$ cat config.mk
export PLATFORM = asap7
export DESIGN_NAME = instruction_fetch
export DESIGN_NICKNAME = d
export VERILOG_FILES = /design/src/rtl/instruction_fetch_pkg.sv /design/src/rtl/instruction_memory.sv /design/src/rtl/instruction_fetch.sv
export SDC_FILE = /design/constraint.sdc
export NUM_CORES = 1
export LEC_CHECK = 0
export BUFFER_PORTS_ARGS = -buffer_cell BUFx4_ASAP7_75t_R
export CAP_MARGIN = 5
export CORE_MARGIN = 2
export CORE_UTILIZATION = 50
export CORNER = BC
export CTS_BUF_LIST = BUFx4_ASAP7_75t_R BUFx8_ASAP7_75t_R BUFx16f_ASAP7_75t_R
export CTS_CLUSTER_DIAMETER = 8
export DETAILED_ROUTE_END_ITERATION = 10
export GPL_TIMING_DRIVEN = 0
export PLACE_DENSITY = 0.8
export SLEW_MARGIN = 5
export SYNTH_ARGS = -nofsm -noshare
export SYNTH_HDL_FRONTEND = slang
export SYNTH_SLANG_ARGS = --single-unit
$ cat constraint.sdc
# times in ps, capacitances in fF
create_clock -name clk -period 290 [get_ports clk]
set_input_delay 29 -clock clk [delete_from_list [all_inputs] [get_ports clk]]
set_output_delay 29 -clock clk [all_outputs]
set_load 5 [all_outputs]
$ cat src/rtl/instruction_fetch_pkg.sv
// ---------------------------------------------------------------------------
// instruction_fetch_pkg
//
// Purpose: constants and types shared by the instruction-fetch stage and
//          its instruction memory.
//
// Contents:
//   NOP               - all-zero word (sll $0,$0,0); decode treats it as a
//                       bubble with every control signal inactive
//   HALT_WORD_DEFAULT - default encoding that stops fetch
//   PC_INCREMENT      - byte distance between consecutive instructions
//   fetch_state_e     - fetch FSM states (FETCH, HALTED)
// ---------------------------------------------------------------------------
package instruction_fetch_pkg;

    localparam logic [31:0] NOP               = 32'h0000_0000;
    localparam logic [31:0] HALT_WORD_DEFAULT = 32'hFFFF_FFFF;
    localparam logic [31:0] PC_INCREMENT      = 32'd4;

    typedef enum logic {
        FETCH  = 1'b0,
        HALTED = 1'b1
    } fetch_state_e;

endpackage : instruction_fetch_pkg

$ cat src/rtl/instruction_memory.sv
// ---------------------------------------------------------------------------
// instruction_memory
//
// Purpose: word-organised instruction ROM with a combinational read port.
//          The array holds whatever image the environment places in it.
//
// Parameters:
//   B         - word width
//   N         - word-address bits (depth 2**N)
//   INIT_FILE - image name, kept for interface compatibility
//
// Ports:
//   addr  in  N  word index
//   data  out B  word stored at addr
// ---------------------------------------------------------------------------
module instruction_memory #(
    parameter int    B         = 32,
    parameter int    N         = 7,
    parameter string INIT_FILE = ""
) (
    input  logic [N-1:0] addr,
    output logic [B-1:0] data
);

    localparam int DEPTH = 2 ** N;

    logic [B-1:0] mem [DEPTH];

    // Combinational read. The address width equals the index range, so it cannot go out of bounds.
    assign data = mem[addr];

endmodule : instruction_memory

$ cat src/rtl/instruction_fetch.sv
// ---------------------------------------------------------------------------
// instruction_fetch
//
// Purpose: instruction-fetch stage plus IF/ID pipeline register. Holds the
//          PC, reads instruction memory and hands {instruction, PC+4} to
//          decode. Supports stall, flush and redirect (branch/jump), and
//          stops fetching in a HALTED state when it reads the halt word.
//
// Parameters:
//   B         - data/instruction/PC width
//   N         - instruction-memory word-address bits
//   HALT_WORD - encoding that stops fetch
//   INIT_FILE - hex image for the instruction memory
//
// Ports:
//   clk              in  1  rising-edge clock
//   reset            in  1  synchronous, active-low reset
//   stall            in  1  hold PC and IF/ID
//   flush            in  1  load NOP into IF/ID
//   pc_src           in  1  branch taken, redirect to pc_branch
//   pc_branch        in  B  branch target
//   jump             in  1  jump, redirect to pc_jump (wins over pc_src)
//   pc_jump          in  B  jump target
//   instruction      out B  IF/ID instruction
//   pc_incrementado  out B  IF/ID PC+4
//   pc               out B  current fetch PC
//   halted           out 1  high while in HALTED
//
// Priority at each rising edge: reset, redirect, flush, stall, then the
// normal fetch / halt-detect / halted behaviour.
// ---------------------------------------------------------------------------
module instruction_fetch
    import instruction_fetch_pkg::*;
#(
    parameter int           B         = 32,
    parameter int           N         = 7,
    parameter logic [B-1:0] HALT_WORD = B'(HALT_WORD_DEFAULT),
    parameter string        INIT_FILE = ""
) (
    input  logic         clk,
    input  logic         reset,
    input  logic         stall,
    input  logic         flush,
    input  logic         pc_src,
    input  logic [B-1:0] pc_branch,
    input  logic         jump,
    input  logic [B-1:0] pc_jump,
    output logic [B-1:0] instruction,
    output logic [B-1:0] pc_incrementado,
    output logic [B-1:0] pc,
    output logic         halted
);

    localparam logic [B-1:0] NOP_W  = B'(NOP);
    localparam logic [B-1:0] STEP_W = B'(PC_INCREMENT);
    localparam logic [B-1:0] ZERO_W = {B{1'b0}};

    // Architectural state
    fetch_state_e state_r;
    logic [B-1:0] pc_r;
    logic [B-1:0] instr_r;
    logic [B-1:0] pc_inc_r;
    logic         halted_r;

    // Combinational helpers
    logic         redirect_s;
    logic [B-1:0] target_s;
    logic [B-1:0] pc_plus4_s;
    logic [B-1:0] fetched_s;
    logic         is_halt_s;

    // Upper PC bits are ignored, so fetch addresses wrap modulo the memory depth.
    instruction_memory #(
        .B         (B),
        .N         (N),
        .INIT_FILE (INIT_FILE)
    ) u_imem (
        .addr (pc_r[N+1:2]),
        .data (fetched_s)
    );

    // Redirect detection and target selection. Jump wins when both are asserted.
    always_comb begin
        redirect_s = jump | pc_src;
        if (jump) begin
            target_s = pc_jump;
        end else begin
            target_s = pc_branch;
        end
    end

    // Sequential PC+4, wrapping modulo 2**B. Also compares the fetched word with the halt word.
    always_comb begin
        pc_plus4_s = pc_r + STEP_W;
        is_halt_s  = (fetched_s == HALT_WORD);
    end

    // Fetch FSM: PC register, IF/ID register and the halted flag, updated in priority order.
    always_ff @(posedge clk) begin
        if (!reset) begin
            state_r  <= FETCH;
            pc_r     <= ZERO_W;
            instr_r  <= ZERO_W;
            pc_inc_r <= ZERO_W;
            halted_r <= 1'b0;
        end else if (redirect_s) begin
            // A redirect leaves HALTED and overrides both stall and halt detection.
            state_r  <= FETCH;
            pc_r     <= target_s;
            instr_r  <= NOP_W;
            pc_inc_r <= ZERO_W;
            halted_r <= 1'b0;
        end else if (flush) begin
            // Flush beats stall: the bubble goes in even when the hazard unit holds.
            if (state_r == FETCH) begin
                pc_r <= pc_plus4_s;
            end else begin
                pc_r <= pc_r;
            end
            state_r  <= state_r;
            instr_r  <= NOP_W;
            pc_inc_r <= ZERO_W;
            halted_r <= halted_r;
        end else if (stall) begin
            state_r  <= state_r;
            pc_r     <= pc_r;
            instr_r  <= instr_r;
            pc_inc_r <= pc_inc_r;
            halted_r <= halted_r;
        end else begin
            case (state_r)
                FETCH: begin
                    if (is_halt_s) begin
                        // The halt word is never passed on. The PC stays parked on it.
                        state_r  <= HALTED;
                        pc_r     <= pc_r;
                        instr_r  <= NOP_W;
                        pc_inc_r <= ZERO_W;
                        halted_r <= 1'b1;
                    end else begin
                        state_r  <= FETCH;
                        pc_r     <= pc_plus4_s;
                        instr_r  <= fetched_s;
                        pc_inc_r <= pc_plus4_s;
                        halted_r <= 1'b0;
                    end
                end
                HALTED: begin
                    state_r  <= HALTED;
                    pc_r     <= pc_r;
                    instr_r  <= NOP_W;
                    pc_inc_r <= ZERO_W;
                    halted_r <= 1'b1;
                end
                default: begin
                    // Unreachable encoding. Recover to a clean fetch from the current PC.
                    state_r  <= FETCH;
                    pc_r     <= pc_r;
                    instr_r  <= NOP_W;
                    pc_inc_r <= ZERO_W;
                    halted_r <= 1'b0;
                end
            endcase
        end
    end

    // All outputs come straight from registers.
    assign instruction     = instr_r;
    assign pc_incrementado = pc_inc_r;
    assign pc              = pc_r;
    assign halted          = halted_r;

endmodule : instruction_fetch

==> impl_metrics.py, run 1 <==
metrics = {
    "outcome": {
        "status": "complete, no violations",
    },
    "cts": {
        "clk_pin_slew_ps": 16,
        "cts.hold.buffers_added": 0,
        "htree_levels": 3,
        "clock_tree.root_cell": "BUFx4",
        "clock-sinks": 64,
        "clk_latency_ps": 47,
        "cts_tree": "built",
        "cts_inserted_buffers": 9,
        "cts_setup_buffers": 0,
        "post_cts_resize_count": 0,
        "clockBufferDepth": 2,
    },
    "logic_synthesis": {
        "avgSynthCellArea_um2": 0.116,
        "synth_xor_area_share_pct": 2.33,
        "yosysSeqAreaShare_pct": 30.1,
        "synth_compound_area_share_pct": 26.5,
        "synth_seq_cells": 64,
        "netlist_area_um2": 62.1,
        "synthSimpleGateAreaFrac_pct": 26.7,
        "synth_comb_area_leader": "simple AND/OR/NAND/NOR gates",
        "ys_types": 35,
        "yosys_warnings": 2,
        "yosys.area_share.adder_pct": 0,
        "syn_inst": 537,
    },
    "layout": {
        "antennaDiodeCount": 0,
        "final_cell_area_um2": 80.9,
        "drive_above_1_share_pct": 47.3,
        "final_nets": 782,
        "final_common_cell": "BUFx4",
        "final_cell_mix": "144 x BUFx4, 73 x INVx1, 67 x BUFx2",
        "area_growth_syn_to_layout_pct": 30.4,
    },
    "route": {
        "m4_length_um": 297,
        "vias_per_cell": 7.40,
        "routed-wl-m3_um": 870,
        "wl_m2_um": 664,
        "drt_first_pass_iters": 6,
        "ant_nets": 0,
        "first_iter_violations": 158,
        "drc": 0,
        "dr_total_vias": 5901,
        "avgRoutedWirePerCell_um": 2.48,
        "routed_wirelength_mm": 1.97,
    },
    "worst_setup_path": {
        "endpoint_kind": "flip-flop",
        "regToRegStartpoint": "pc[6]",
        "arrival_ps": 288,
        "critical_path.max_fanout": 10,
        "criticalPathCategory": "reg2reg",
        "crit_path_start": "pc[6]",
        "required_ps": 335,
        "startpoint_type": "flip-flop",
    },
    "placed_design": {
        "gp_congestion": 0.625,
        "hpwlAfterDp_mm": 1.58,
        "portBuffers": 132,
        "postPlaceCellArea_um2": 79.3,
        "dp_slack_ps": 47.1,
    },
    "sta": {
        "setup_viol": 0,
        "hold_violations": 0,
        "relSlewSlack_pct": 82.2,
        "fin_skew_ps": 3.28,
        "setup_ws_ps": 46.7,
        "min_period_ps": 243,
        "finalCritPeriodShare_pct": 83.9,
        "max_freq_mhz": 4110,
        "rsz0062_at_grt": "no",
        "drv_slew": 0,
        "tns_ps": 0,
        "tightest_slew_ps": 56.9,
    },
    "grt": {
        "grt_pass1_vias": 5294,
        "grt_pass1_wl_mm": 2.91,
        "grt_usage_pct": 10.0,
        "grt_max_degree": 11,
        "overflow": 0,
    },
    "floorplanning": {
        "num_rows": 40,
        "die_width_um": 15.1,
        "initial_core_util_pct": 51.9,
        "pin_count": 167,
        "die-area_um2": 229,
        "fp.dieH_um": 15.1,
        "core_area_um2": 120,
    },
    "hold_path": {
        "min_path_type": "in2reg",
        "min_from": "pc_jump[1]",
    },
    "pwr": {
        "leakage_nw": 52.1,
        "p_per_area_nw_per_um2": 10600,
        "total_power_mw": 0.854,
        "ir_worst_vdd_mv": 6.16,
    },
    "run": {
        "cap_viol_max_count": 0,
    },
}
==> where the power goes <==
group          internal (mW)  total [mW]  switching (mW)
sequential             0.348       0.365          0.0173
combinational          0.122       0.240           0.118
clock                  0.125       0.249           0.124
==> worst paths after layout <==
path / to / slack [ps] / cells past startpoint
worst max-delay path: pc_incrementado[23] / 47 / 7
worst min-delay path: pc[1] / 8 / 2
worst max register to register: pc_incrementado[23] / 47 / 7
worst min register to register: pc_incrementado[29] / 46 / 3
==> layer usage <==
metal | GRT usage [%] | share of wire (%) | vias to the layer above
M1 | - | - | 2175
M3 | 18.8 | 44 | 591
M4 | 3.95 | 15 | 116
M7 | 0.375 | 0.41 | -
M6 | 0.0794 | 0.051 | 3
M5 | 4.46 | 6.7 | 3
M2 | 21.6 | 34 | 3013
==> kinds of logic after synthesis <==
family | Yosys count
other | 1
XOR/XNOR | 9
flip-flops | 64
AND/OR/NAND/NOR | 173
AO/OA/AOI/OAI | 142
buffers and inverters | 148
==> sequential cells by signal, indices dropped and copies added (netlist names) <==
name,flops
pc,32
pc_incrementado,32
==> final cells by class <==
class	instances	area [µm²]
Tie cell	33	1.44
Clock inverter	3	0.190
Multi-Input combinational cell	324	34.5
Tap cell	80	2.33
Clock buffer	13	1.47
Fill cell	682	38.6
Sequential cell	64	18.7
Inverter	73	3.19
Buffer	75	5.72
Timing Repair Buffer	132	13.5
==> metrics by stage <==
stage	std cells	utilization (%)	hold slack (ps)
2_1_floorplan	569	-	39.7
3_3_place_gp	781	66.3	45.1
3_5_place_dp	781	66.3	45.6
4_1_cts	797	67.7	6.75
5_1_grt	797	67.7	5.45
6_report	797	67.7	7.84
==> synthesized netlist by cell type, drive strengths merged <==
master / number / share of area [%]
AOI21: 8 / 1.5
BUF: 75 / 9.2
OAI21: 2 / 0.38
OR3: 39 / 5.5
AND3: 26 / 3.7
NOR3: 7 / 1.8
OA21: 32 / 5.3
AO222: 4 / 1.1
AO31: 1 / 0.38
NOR2: 13 / 1.8
OR5: 5 / 0.94
AND4: 12 / 2.0
AND2: 30 / 4.2
OR2: 9 / 1.3
XOR2: 1 / 0.26
AOI211: 1 / 0.28
AO32: 2 / 0.38
TIELO: 1 / 0.070
XNOR2: 8 / 2.1
AND5: 10 / 1.9
OA31: 4 / 1.4
NAND3: 2 / 0.52
NAND2: 10 / 1.4
OA211: 25 / 4.7
OR4: 10 / 1.7
AO221: 15 / 3.5
DFFHQN: 64 / 30
AO22: 11 / 2.3
INV: 73 / 5.1
AO21: 37 / 5.2
==> worst max-delay path, cell delays in order, from the launching register on <==
cell      delay (ps)
DFFHQNx1          50
OR3x1             28
BUFx3             21
OR3x2             33
BUFx6f            21
OR4x1             35
AO21x1            22
OA211x2           28
No activity file was read; power rests on OpenSTA's default activity.
==> inputs of run 2 (changes only) <==
- CORE_UTILIZATION: 50 -> 47
- PLACE_DENSITY: 0.8 -> 0.79
- clock period: 290 -> 200 ps (I/O delays scaled with it)
==> impl_metrics.py, run 2 (synthesis results as in run 1) <==
metrics = {
    "cts": {
        "clock_tree.root_cell": "BUFx4",
        "htree_levels": 3,
        "clk_pin_slew_ps": 17,
        "cts_inserted_buffers": 9,
        "cts_tree": "built",
        "clock-sinks": 64,
        "clockBufferDepth": 2,
        "clk_latency_ps": 47,
    },
    "floorplanning": {
        "fp.dieH_um": 15.5,
        "num_rows": 41,
        "initial_core_util_pct": 49.2,
        "die-area_um2": 240,
        "core_area_um2": 126,
        "pin_count": 167,
        "die_width_um": 15.5,
    },
    "placed_design": {
        "postPlaceCellArea_um2": 79.4,
        "portBuffers": 132,
        "gp_congestion": 0.628,
        "dpl.cell_count": 783,
        "hpwlAfterDp_mm": 1.57,
        "dp_slack_ps": -37.2,
    },
    "layout": {
        "final_cell_mix": "142 x BUFx4, 73 x INVx1, 69 x BUFx2",
        "final_nets": 821,
        "area_growth_syn_to_layout_pct": 38.9,
        "final_common_cell": "BUFx4",
        "utilization_pct": 68.4,
        "instances_no_fill": 838,
        "n_fill_cell": 660,
        "multi_input_area_um2": 35.3,
        "regArea_um2": 18.7,
        "drive_above_1_share_pct": 51.7,
        "antennaDiodeCount": 0,
        "final_cell_area_um2": 86.2,
    },
    "route": {
        "routed_wirelength_mm": 2.06,
        "drc": 0,
        "vias_per_cell": 7.21,
        "avgRoutedWirePerCell_um": 2.46,
        "dr_total_vias": 6044,
        "ant_nets": 0,
        "drt_first_pass_iters": 4,
        "first_iter_violations": 172,
    },
    "worst_setup_path": {
        "criticalPathCategory": "reg2reg",
        "critical_path.max_fanout": 7,
        "rrSetupSlack_ps": -16,
        "regToRegStartpoint": "pc[6]",
        "startpoint_type": "flip-flop",
        "rr_worst_depth": 7,
        "arrival_ps": 262,
        "required_ps": 246,
        "endpoint_kind": "flip-flop",
        "r2r_end": "pc_incrementado[23]",
    },
    "grt": {
        "grt_pass1_vias": 5526,
        "overflow": 0,
        "grt_usage_pct": 9.88,
        "grt_pass1_wl_mm": 3.01,
        "grt_max_degree": 12,
    },
    "hold_path": {
        "holdPathEnd": "pc[15]",
        "min_from": "pc_branch[15]",
        "min_path_type": "in2reg",
        "hold_path_depth": 3,
    },
    "sta": {
        "tightest_slew_ps": 50.8,
        "setup_ws_ps": -16.0,
        "setup_viol": 28,
        "rsz0062_at_grt": "yes",
        "whs_ps": 7.52,
        "finalCritPeriodShare_pct": 108,
        "tns_ps": -199,
        "relSlewSlack_pct": 84.1,
        "max_freq_mhz": 4630,
        "fin_skew_ps": 2.97,
        "hold_violations": 0,
        "drv_slew": 0,
        "min_period_ps": 216,
    },
    "outcome": {
        "status": "finished with violations",
        "violations": "negative setup slack",
    },
    "run": {
        "cap_viol_max_count": 0,
    },
    "pwr": {
        "leakage_nw": 59.0,
        "ir_worst_vdd_mv": 4.64,
        "p_per_area_nw_per_um2": 15100,
        "total_power_mw": 1.30,
    },
}
run 2: worst max-delay path by stage:
stage | startpoint | end | slack (ps)
3_5_place_dp | pc[6] | pc_incrementado[23] | -37
2_1_floorplan | pc[2] | pc[29] | -20
4_1_cts | pc[5] | pc_incrementado[23] | -16
6_report | pc[6] | pc_incrementado[23] | -16
5_1_grt | pc[5] | pc_incrementado[23] | -18
3_3_place_gp | pc[6] | pc_incrementado[23] | -36
run 2: layer usage:
layer	track usage, %	up-vias	routed length, µm
M7	0	-	0
M6	0	0	0
M5	4.51	0	136
M4	5.07	136	355
M3	19.1	649	925
M2	19.8	3009	644
M1	-	2250	-
run 2: final cells by class:
| cell class | count | area share, % |
|---|---|---|
| clock buffers | 12 | 1.93 |
| clock inverters | 4 | 0.288 |
| multi-input cells | 324 | 41.0 |
| repair buffers | 172 | 20.1 |
| flip-flops and latches | 64 | 21.7 |
| inverters | 73 | 3.70 |
| well taps | 82 | 2.77 |
| plain buffers | 74 | 6.78 |
| tie cells | 33 | 1.67 |
run 2: worst max-delay path, stage by stage (launching register included):
cell and delay [ps]:
DFFHQNx2 45, OR3x1 27, BUFx6f 17, OR3x2 29, BUFx6f 17, OR4x1 31, AO21x1 21, OA211x2 26
run 2: where the power goes:
part / switching (mW) / internal (mW) / total, mW
Sequential: 0.0202 / 0.506 / 0.526
Clock: 0.190 / 0.215 / 0.405
Combinational: 0.182 / 0.189 / 0.371
Total: 0.392 / 0.910 / 1.30
run 2: what timing repair did:
action / in CTS / in global routing
setup buffers: 24 / 14
pin swaps: 20 / 23
hold buffers: 2 / 0
hold endpoints to repair: 2 / 0
resized for setup: 13 / 7
setup endpoints to repair: 34 / 31
==> inputs of run 3 (changes only) <==
- clock period: 200 -> 190 ps (I/O delays scaled with it)
==> impl_metrics.py, run 3 (synthesis results as in run 1) <==
metrics = {
    "grt": {
        "grt_max_degree": 11,
        "grt_pass1_wl_mm": 2.98,
        "grt_usage_pct": 9.74,
        "globalRoutem3Util_pct": 18.7,
        "grt_pass1_vias": 5481,
        "grtUsagem2_pct": 19.9,
        "top_usage_layer": "M2",
        "grtUsagem4_pct": 5.00,
        "overflow": 0,
    },
    "route": {
        "drc": 0,
        "routed_wirelength_mm": 2.06,
        "first_iter_violations": 143,
        "ant_nets": 0,
        "avgRoutedWirePerCell_um": 2.43,
        "dr_total_vias": 6071,
        "drt_first_pass_iters": 6,
        "vias_per_cell": 7.18,
    },
    "cts": {
        "htree_levels": 3,
        "clockBufferDepth": 2,
        "clk_pin_slew_ps": 17,
        "cts_tree": "built",
        "clock_tree.root_cell": "BUFx4",
        "clock-sinks": 64,
        "cts_inserted_buffers": 9,
        "clk_latency_ps": 46,
    },
    "outcome": {
        "violations": "negative setup slack",
        "status": "finished with violations",
    },
    "pwr": {
        "ir_worst_vdd_mv": 4.73,
        "p_per_area_nw_per_um2": 15200,
        "leakage_nw": 59.7,
    },
    "worst_setup_path": {
        "criticalPathCategory": "reg2reg",
        "r2r_end": "pc_incrementado[28]",
        "required_ps": 226,
        "startpoint_type": "flip-flop",
        "regToRegStartpoint": "pc[19]",
        "endpoint_kind": "flip-flop",
        "critical_path.max_fanout": 7,
        "rr_worst_depth": 6,
        "rrSetupSlack_ps": -21,
        "arrival_ps": 247,
    },
    "layout": {
        "drive_above_1_share_pct": 52.6,
        "utilization_pct": 68.7,
        "final_cell_mix": "142 x BUFx4, 73 x INVx1, 69 x BUFx2",
        "area_growth_syn_to_layout_pct": 39.5,
        "final_common_cell": "BUFx4",
        "final_cell_area_um2": 86.6,
        "final_nets": 830,
        "instances_no_fill": 846,
        "antennaDiodeCount": 0,
    },
    "sta": {
        "tightest_slew_ps": 56.2,
        "finalCritPeriodShare_pct": 111,
        "min_period_ps": 211,
        "drv_slew": 0,
        "setup_viol": 38,
        "hold_violations": 0,
        "setup_ws_ps": -21.4,
        "max_freq_mhz": 4730,
        "rsz0062_at_grt": "yes",
        "relSlewSlack_pct": 82.4,
        "fin_skew_ps": 2.82,
    },
    "floorplanning": {
        "initial_core_util_pct": 49.2,
        "die_width_um": 15.5,
        "fp.dieH_um": 15.5,
        "pin_count": 167,
        "num_rows": 41,
        "core_area_um2": 126,
        "die-area_um2": 240,
    },
    "hold_path": {
        "min_from": "pc_branch[15]",
        "hold_path_depth": 3,
        "holdPathEnd": "pc[15]",
        "min_path_type": "in2reg",
    },
    "placed_design": {
        "hpwlAfterDp_mm": 1.58,
        "postPlaceCellArea_um2": 79.4,
        "dpl.cell_count": 783,
        "dp_slack_ps": -44.7,
        "gp_congestion": 0.631,
        "portBuffers": 132,
    },
    "run": {
        "cap_viol_max_count": 0,
    },
}
## run 3: changes by cell type in the layout (fill, tap and decap cells not counted), sizes merged
cell / change
INV: -1
BUF: +9
## run 3: power by group
| part | switching [mW] | leakage, nW | internal (mW) |
|---|---|---|---|
| Combinational | 0.192 | 47.8 | 0.200 |
| Clock | 0.187 | 1.20 | 0.179 |
| Sequential | 0.0216 | 10.7 | 0.533 |
| Total | 0.401 | 59.7 | 0.912 |
## run 3: per-stage QoR
| stage | hold WS [ps] | setup TNS [ps] | total power, mW |
|---|---|---|---|
| floorplan | 29.7 | -409 | 0.820 |
| global placement | 44.8 | -865 | 0.935 |
| detailed placement | 45.3 | -881 | 0.938 |
| CTS | 5.08 | -326 | 1.30 |
| global route | 6.66 | -453 | 1.34 |
| finish | 7.82 | -370 | 1.31 |
## run 3: repair_timing
item                                   in CTS  in global routing
endpoints found under the hold margin       2                  0
hold buffers                                2                  0
setup buffers                              34                 15
gates resized for setup                    12                 13
pin swaps                                  28                 36
setup endpoints to repair                  39                 35
## run 3: area by class of cell
type	count	area (µm²)
Timing Repair Buffer	183	18.4
Tap cell	82	2.39
Inverter	73	3.19
Clock buffer	12	1.37
Fill cell	658	39.5
Clock inverter	3	0.204
Sequential cell	64	18.7
Tie cell	33	1.44
Buffer	72	5.50
Multi-Input combinational cell	324	35.4
## run 3: worst max path at each step
stage / startpoint / endpoint / slack [ps] / depth (start not counted)
global placement: pc[6] / pc_incrementado[23] / -45 / 7
floorplan: pc[2] / pc[29] / -30 / 6
finish: pc[19] / pc_incrementado[28] / -21 / 6
CTS: pc[6] / pc[24] / -20 / 8
detailed placement: pc[2] / pc_incrementado[23] / -45 / 6
global route: pc[18] / pc_incrementado[28] / -23 / 7
## run 3: routing by layer
metal	up-vias	wire length (µm)	share of wire (%)
M7	-	0	0
M5	4	131	6.4
M3	651	917	45
M1	2269	-	-
M6	0	2	0.097
M2	3019	657	32
M4	128	350	17
## run 3: worst max-delay path, stage by stage, from the launching register on
cell and delay, ps:
DFFHQNx2 50, OR5x1 32, BUFx3 19, OR3x2 27
OR3x1 23, OR5x1 37, NAND3x1 11
